$ cat config.mk
export PLATFORM = ihp-sg13g2
export DESIGN_NAME = fp_add_arbiter
export DESIGN_NICKNAME = d
export VERILOG_FILES = /design/src/rtl/fp_add_arbiter.sv
export SDC_FILE = /design/constraint.sdc
export NUM_CORES = 1
export LEC_CHECK = 0
export BUFFER_PORTS_ARGS = -buffer_cell sg13g2_buf_2
export CAP_MARGIN = 20
export CORE_ASPECT_RATIO = 1.2
export CORE_MARGIN = 20
export CORE_UTILIZATION = 48
export DETAILED_ROUTE_END_ITERATION = 10
export GPL_ROUTABILITY_DRIVEN = 0
export PLACE_DENSITY = 0.79
export SLEW_MARGIN = 20
export SYNTH_ARGS = -nofsm -noshare
export SYNTH_HDL_FRONTEND = slang
export SYNTH_SLANG_ARGS = --single-unit
$ cat constraint.sdc
create_clock -name clock -period 1.3 [get_ports clock]
set_input_delay 0.065 -clock clock [delete_from_list [all_inputs] [get_ports clock]]
set_output_delay 0.065 -clock clock [all_outputs]
set_load 0.01 [all_outputs]
$ cat src/rtl/fp_add_arbiter.sv
// fp_add_arbiter
//   Shares one multi-cycle floating-point adder among NUM_REQ requesters.
//   Operand pairs are granted round-robin, handed to the adder with a
//   one-cycle start pulse, and the sum is returned on a single response
//   channel tagged with the owning requester id. One op is in flight at a
//   time.
//
//   Optional feature: define FP_ARB_TIMEOUT_EN to add a WAIT-state watchdog.
//   If the adder gives no add_done within TIMEOUT cycles, the op completes
//   with a quiet NaN and rsp_err=1. Without the macro WAIT is unbounded and
//   rsp_err is tied to 0.
//
// Ports
//   clock       system clock, rising edge
//   reset_n     asynchronous active-low reset
//   req_valid   per-requester operand valid             [NUM_REQ]
//   req_a/req_b packed operands, lane i at [32i+31:32i] [NUM_REQ*32]
//   req_ready   one-hot accept strobe (IDLE only)       [NUM_REQ]
//   add_a/add_b latched operands to the adder           [32]
//   add_start   one-cycle start pulse to the adder
//   add_done    adder result valid pulse
//   add_result  adder sum                               [32]
//   rsp_valid   response valid
//   rsp_id      requester that owns the response        [ID_W]
//   rsp_result  sum                                     [32]
//   rsp_err     watchdog abort flag
//   rsp_ready   response consumer ready
//   busy        high whenever the FSM is not IDLE
//   ops_count   completed-response counter, wraps       [16]

module fp_add_arbiter #(
  parameter int NUM_REQ = 4,
  parameter int ID_W    = 2,
  parameter int TIMEOUT = 64
) (
  input  logic                   clock,
  input  logic                   reset_n,
  input  logic [NUM_REQ-1:0]     req_valid,
  input  logic [NUM_REQ*32-1:0]  req_a,
  input  logic [NUM_REQ*32-1:0]  req_b,
  output logic [NUM_REQ-1:0]     req_ready,
  output logic [31:0]            add_a,
  output logic [31:0]            add_b,
  output logic                   add_start,
  input  logic                   add_done,
  input  logic [31:0]            add_result,
  output logic                   rsp_valid,
  output logic [ID_W-1:0]        rsp_id,
  output logic [31:0]            rsp_result,
  output logic                   rsp_err,
  input  logic                   rsp_ready,
  output logic                   busy,
  output logic [15:0]            ops_count
);

  localparam logic [1:0] IDLE  = 2'd0;
  localparam logic [1:0] ISSUE = 2'd1;
  localparam logic [1:0] WAIT  = 2'd2;
  localparam logic [1:0] RESP  = 2'd3;

  localparam logic [31:0] QNAN = 32'h7FC0_0000;

  logic [1:0]         state;
  logic [ID_W-1:0]    rr_ptr;       // last requester served
  logic [ID_W-1:0]    grant;
  logic [NUM_REQ-1:0] grant_onehot;
  logic [NUM_REQ-1:0] cand;
  logic               grant_found;

  // Round-robin search starting just after the last served requester, so the
  // lane served most recently is considered last.
  // NOTE: every signal written in always_comb gets a default first, so no
  // path leaves it unassigned and no latch is inferred.
  always_comb begin
    grant        = '0;
    grant_onehot = '0;
    grant_found  = 1'b0;
    cand         = '0;
    for (int k = 1; k <= NUM_REQ; k++) begin
      cand = NUM_REQ'(1) << ((int'(rr_ptr) + k) % NUM_REQ);
      if (!grant_found && |(req_valid & cand)) begin
        grant_found  = 1'b1;
        grant        = ID_W'((int'(rr_ptr) + k) % NUM_REQ);
        grant_onehot = cand;
      end
    end
  end

  // Gated by reset_n so every output reads 0 while reset is held.
  assign req_ready = (state == IDLE && reset_n) ? grant_onehot : '0;
  assign add_start = (state == ISSUE);
  assign rsp_valid = (state == RESP);
  assign busy      = (state != IDLE);

`ifdef FP_ARB_TIMEOUT_EN
  localparam int CNT_W = $clog2(TIMEOUT + 1);

  logic [CNT_W-1:0] wait_cnt;
  logic             timeout_hit;

  // Cleared while in ISSUE so it reads 0 on the first WAIT cycle; expiry
  // falls on the TIMEOUT-th WAIT cycle.
  always_ff @(posedge clock or negedge reset_n) begin
    if (!reset_n) begin
      wait_cnt <= '0;
    end else if (state == ISSUE) begin
      wait_cnt <= '0;
    end else if (state == WAIT) begin
      wait_cnt <= wait_cnt + CNT_W'(1);
    end
  end

  assign timeout_hit = (state == WAIT) && (wait_cnt == CNT_W'(TIMEOUT - 1));
`else
  assign rsp_err = 1'b0;
`endif

  // NOTE: sequential state uses non-blocking assignments only, so every
  // register samples the pre-edge value of the others.
  always_ff @(posedge clock or negedge reset_n) begin
    if (!reset_n) begin
      state      <= IDLE;
      rr_ptr     <= ID_W'(NUM_REQ - 1);
      add_a      <= '0;
      add_b      <= '0;
      rsp_id     <= '0;
      rsp_result <= '0;
      ops_count  <= '0;
`ifdef FP_ARB_TIMEOUT_EN
      rsp_err    <= 1'b0;
`endif
    end else begin
      case (state)
        IDLE: begin
          if (grant_found) begin
            add_a  <= 32'(req_a >> (32 * grant));
            add_b  <= 32'(req_b >> (32 * grant));
            rsp_id <= grant;
            rr_ptr <= grant;
            state  <= ISSUE;
          end
        end
        ISSUE: state <= WAIT;
        WAIT: begin
          // A done pulse wins over a simultaneous watchdog expiry.
          if (add_done) begin
            rsp_result <= add_result;
`ifdef FP_ARB_TIMEOUT_EN
            rsp_err    <= 1'b0;
`endif
            state      <= RESP;
          end
`ifdef FP_ARB_TIMEOUT_EN
          else if (timeout_hit) begin
            rsp_result <= QNAN;
            rsp_err    <= 1'b1;
            state      <= RESP;
          end
`endif
        end
        RESP: begin
          if (rsp_ready) begin
            ops_count <= ops_count + 16'd1;
            state     <= IDLE;
          end
        end
        default: state <= IDLE;
      endcase
    end
  end

endmodule
Word-level counts from Yosys, hierarchy flattened
Cells that the tools add are included.
Word-level totals
  register bits after elaboration: 118
  output and inout port bits: 122
  logic and storage cells: 70
Operators by class
  add/subtract/negate cells: 5
  eq/ne operators: 6
  shift operators: 6
  mux-type cells: 17
  bitwise logic cells: 8
  reductions and logical operators: 21
Operator list (number)
  128-bit by 7-bit >> shifter with 32-bit output: 2
  1-bit by 32-bit left shift with 4-bit output (first input constant): 4
  4-bit two-way mux: 5
  16-bit by 1-bit adder with 16-bit output (second input constant): 1
  4-bit bitwise AND: 4
  4-bit OR reduction: 4
  2-bit two-way mux: 7
  2-bit case mux with 4 select lines: 1
  2-bit OR reduction: 4
  2-bit AND reduction: 3
  2-bit by 1-bit adder with 2-bit output (second input constant): 2
  2-bit adder (second input constant): 2
  1-bit bitwise AND (first input constant): 4
  2-bit == test (second input constant): 2
  1-bit logical AND: 4
  1-bit two-way mux: 4
  2-bit != test (second input constant): 2
  1-bit logical NOT: 3
  3-bit AND reduction: 1
  2-bit by 1-bit == test with 1-bit output (second input constant): 1
  2-bit logical NOT: 1
  2-bit by 1-bit != test with 1-bit output (second input constant): 1
  2-bit nonzero test: 1

Longest topological paths before layout
  word-level depth: 18
  gate-level depth with buffers: 11
  gate-level depth less buffers: 6

Worst setup path before layout
OpenSTA, ideal clock, no wires.
  kind: flip-flop to flip-flop
  from: reg rr_ptr[0]
  to: reg add_a[10]
  setup time: 0.119 ns
  data arrival time: 1.152 ns
  data required time: 1.181 ns
  path slack: 0.029 ns
  cell stages (with the launch flop): 12
  period minus slack after synthesis: 1.271 ns
  path through: dfrbpq_1 > buf_8 > and2_1 > buf_4 > or3_1 > buf_1 > a22oi_1 > buf_2 > buf_16 > buf_8 > mux2_1 > nand3_1
On the way
  word-level cells in the longest chain between the ends: 17
  elaborated cells between the ends (all ways): 40
  those cells by class: 4 x add/sub; 5 x shift; 8 x mux; 8 x bitwise; 15 x reduce/logical
RTL lines
  start, declared: line 64  | logic [ID_W-1:0] rr_ptr;
  start signal, assigned: line 123  | rr_ptr <= ID_W'(NUM_REQ - 1);
  start signal, assigned: line 139  | rr_ptr <= grant;
  2-bit by 1-bit adder with 2-bit output: line 80, 83
  2-bit OR reduction (no source line)
  1-bit bitwise AND (no source line)
  1-bit by 32-bit left shift with 4-bit output: line 80  | cand = NUM_REQ'(1) << ((int'(rr_ptr) + k) % NUM_REQ);
  4-bit bitwise AND: line 81  | if (!grant_found && |(req_valid & cand)) begin
  4-bit OR reduction: line 81
  1-bit two-way mux: line 81
  1-bit logical NOT: line 81
  1-bit logical AND: line 81
  1-bit two-way mux: line 81
  1-bit logical NOT: line 81
  1-bit logical AND: line 81
  1-bit two-way mux: line 81
  1-bit logical NOT: line 81
  1-bit logical AND: line 81
  2-bit two-way mux / 1-bit two-way mux (equally long branches): line 81
  128-bit by 7-bit >> shifter with 32-bit output / 2-bit AND reduction (equally long branches)
  end signal, assigned: line 136  | add_a <= 32'(req_a >> (32 * grant));
  end, declared: line 42  | output logic [31:0] add_a,
Several ways; a longest one is shown, not always the timed one.
A chain may end at the register's enable or synchronous reset.

Worst setup path after layout
  from: reg rr_ptr[0]
  to: reg add_b[28]
On the way
  word-level cells in the longest chain between the ends: 17
  elaborated cells between the ends (all ways): 40
  those cells by class: 4 x add/sub; 5 x shift; 8 x mux; 8 x bitwise; 15 x reduce/logical
RTL lines
  2-bit by 1-bit adder with 2-bit output: line 80, 83
  2-bit OR reduction (no source line)
  1-bit bitwise AND (no source line)
  1-bit by 32-bit left shift with 4-bit output: line 80
  4-bit bitwise AND: line 81
  4-bit OR reduction: line 81
  1-bit two-way mux: line 81
  1-bit logical NOT: line 81
  1-bit logical AND: line 81
  1-bit two-way mux: line 81
  1-bit logical NOT: line 81
  1-bit logical AND: line 81
  1-bit two-way mux: line 81
  1-bit logical NOT: line 81
  1-bit logical AND: line 81
  2-bit two-way mux / 1-bit two-way mux (equally long branches): line 81
  128-bit by 7-bit >> shifter with 32-bit output / 2-bit AND reduction (equally long branches)
  end signal, assigned: line 137  | add_b <= 32'(req_b >> (32 * grant));
  end, declared: line 43  | output logic [31:0] add_b,
Several ways; a longest one is shown, not always the timed one.

==> impl_results.md <==
* WL Metal2 at 35100 um
* Status: finished with violations
* First-pass GRT wire length at 103000 um
* Crit-path slowest cell: dfrbpq_2
* Layout cell share with drive strength beyond 1 at 29.2%
* PortBufs at 416
* Tap Count at 0
* Min cycle time layout at about 1.3 ns
* Initial antenna violation count at 0
* Core area at approximately 39000 um^2
* Synthesis-to-finish area growth at 44.0%
* Sequential area share after synthesis at 29.9%
* Critical Setup Path Class: flop to flop
* Post-synth top area cell: dfrbpq_1
* Syn_nets at 1871
* Worst setup margin at -0.00733 ns
* Final hold vios at 0
* Antenna Cells at 0
* #FFs+latches synth at 118
* Compound-gate portion of the synthesized area at 21.7%
* RSZ-0062 raised after global routing: true
* Clk buf depth at 3
* Syn Area/Cell at ~12 um^2
* Sequential cell area at 5780 um^2
* DP Wirelength at roughly 52000 um
* Crit end category: flop
* All-Layer GR Usage at 15.5%
* Fillers at approximately 1900
* Buf/Inv on CP at 4
* TritonCTS clock tree: done
* Wire length per cell at 31.7 um
* Synth cell count leaders: 387 x o21ai_1, 197 x nand3_1, 146 x buf_1, 132 x inv_1, 128 x nor3_1
* Die area at 58000 um^2
* DRC viols at 0
* Initial Util at a little under 50%
* Dpl cells at 2154
* H-tree Lvls at 5
* Row cnt at 57
* Main synth FF type: dfrbpq_1
* Max-Cap Viols at 0
* Top-count cell post-synth: o21ai_1
* Relative slew slack at around nine tenths
* Tcrit/Tclk final at 101%
* Vias in the first global route at ~14000
* Power Density at 855 nW/um^2
* Max Fclk at between 0.7 and 0.8 GHz
* Failing checks: fanout limit, setup timing
* Peak supply drop at 0.0198 V
* Clock Skews at 0.00782 ns
* Count of cell types in the netlist at 34
* Worst slew pin tran at 0.248 ns
* Worst EP required at 1.53 ns
* Area contributors post-synth: dfrbpq_1 30%, o21ai_1 18%, nand3_1 9.2%, mux2_1 9.1%, nor3_1 6.0%
* Lkg Pwr at 0.970 uW
* Final Slew Violations at 0
* Drt first pass iters at 4
* Die boundary height at 260 um
* XOR/XNOR share of the synthesized area at 1.20%
* Metal3 wire len at 28900 um
* Clock Tree Root: buf_8
* DIE WIDTH at about 220 um
* Final hold slack at 0.0215 ns
* Area occupied by multi-input gates at 11400 um^2
* Min-delay worst type: input pin to flop
* CTS buffer count at 49
* CP top delay family: simple AND/OR/NAND/NOR gates
* Worst path max stage delay at 0.20 ns
* Worst setup SP type: flop
* Final non-filler cell total at 2264
* Final #Nets at 2552
* Routed Antenna Nets at 0
* Syn Inst Count at 1575
* Largest family of logic cells by synthesized area: simple AND/OR/NAND/NOR gates
* Max-fanout violation count at 1
* Simple-gate share of the synthesized area at 26.2%
* # setup viols final at 3
* Mux cell area share after synthesis at 9.10%
* Vias/cell at 6.52
* CP Cell Sequence: and2_2, or3_1, a22oi_1, buf_2, buf_8, buf_16, buf_1, mux2_1, nand3_1
* Worst-Skew Late Latency at between 0.3 and 0.4 ns
* IO Pins at 418
* Worst Setup Slack post-DPL at -0.0925 ns
* Metal4 Wirelength at roughly 7600 um
* Share of the synthesized area in the top cell type at 29.9%
* Vias at around 15000
* DRT Wirelength at 71700 um
* Synthesis Warnings at 1
* GR Overflow Total at 0
* Reg clk slew, reported paths at 0.03 ns
* Largest net degree at the start of global routing at 17
* Mapped cell area at 19300 um^2
* Clock sinks at 118
* DRT iter0 DRCs at 1321
* CP arrival at 1.54 ns
* Crit Path Max Fanout at 5
==> logic make-up (layout without fill, tap and decap cells) <==
kind of cell / Yosys count / in the layout
AND/OR/NAND/NOR: 568 / 568
AO/OA/AOI/OAI: 461 / 461
buffers and inverters: 314 / 1003
flip-flops: 118 / 118
multiplexers: 97 / 97
XOR/XNOR: 16 / 16
other: 1 / 1
==> timing repair <==
action,4_1_cts,5_1_grt
cloned,0,0
pin swaps,0,35
hold buffers,37,0
hold endpoints to repair,37,0
gates resized for setup,2,75
endpoints found under the setup margin,15,70
setup buffers,0,14
==> per-layer routing <==
layer	global-route usage [%]	vias up	part of all wire [%]
Metal4	2.27	29	11
Metal5	0	-	0.21
Metal3	22.0	1025	40
Metal2	40.0	6859	49
Metal1	-	6858	-
==> through the flow <==
step | total power, uW | instance area [um^2] | setup TNS [ns] | util, %
floorplan | 13000 | 19300 | 0 | -
global placement | 17000 | 25100 | 0 | 63.8
detailed placement | 17400 | 25100 | -0.769 | 63.8
CTS | 22800 | 27300 | 0 | 69.3
global route | 24800 | 27900 | -2.25 | 70.7
finish | 23800 | 27900 | -0.0138 | 70.7
==> cell type report <==
type,count,area share (%)
Sequential cell,118,20.8
Multi-Input combinational cell,1142,40.8
Inverter,133,2.61
Clock inverter,10,0.195
Clock buffer,49,5.40
Tie cell,1,0.0261
Timing Repair Buffer,811,30.2
==> cells in the final DEF (no fill, tap or decap), types with 38 or more instances in the layout <==
cell	instances
a21oi_1	69
and2_1	67
buf_1	190
buf_2	493
buf_4	38
buf_8	79
dfrbpq_1	116
inv_1	142
mux2_1	97
nand2_1	73
nand3_1	197
nor2b_1	66
nor3_1	115
o21ai_1	387
==> registers in the layout (all words and copies together), names as in the netlist <==
register and cells:
add_a 32, rsp_result 32, rsp_id 2, state 2
rr_ptr 2, add_b 32, ops_count 16
==> final timing paths <==
path                               from        endpoint  slack, ns  cells after the start
setup / recovery              rr_ptr[0]       add_b[28]     -0.007                      9
hold / removal                req_a[80]       add_a[16]       0.02                      5
setup reg to reg              rr_ptr[0]       add_b[28]     -0.007                      9
hold reg to reg            ops_count[4]    ops_count[4]       0.29                      1
max in group asynchronous       reset_n   ops_count[12]       0.79                      3
min in group asynchronous       reset_n  rsp_result[27]       0.06                      2
==> tightest hold or removal path: stages <==
cell and delay (ns):
buf_2 0.05, o21ai_1 0.04, a21oi_1 0.05, o21ai_1 0.07, nand3_1 0.04
==> report_power, final <==
part	internal (uW)	total [uW]	switching [uW]
logic	5170	10700	5490
registers	7140	7830	695
clock network	3670	5330	1660
(Power assumes the default switching activity.)
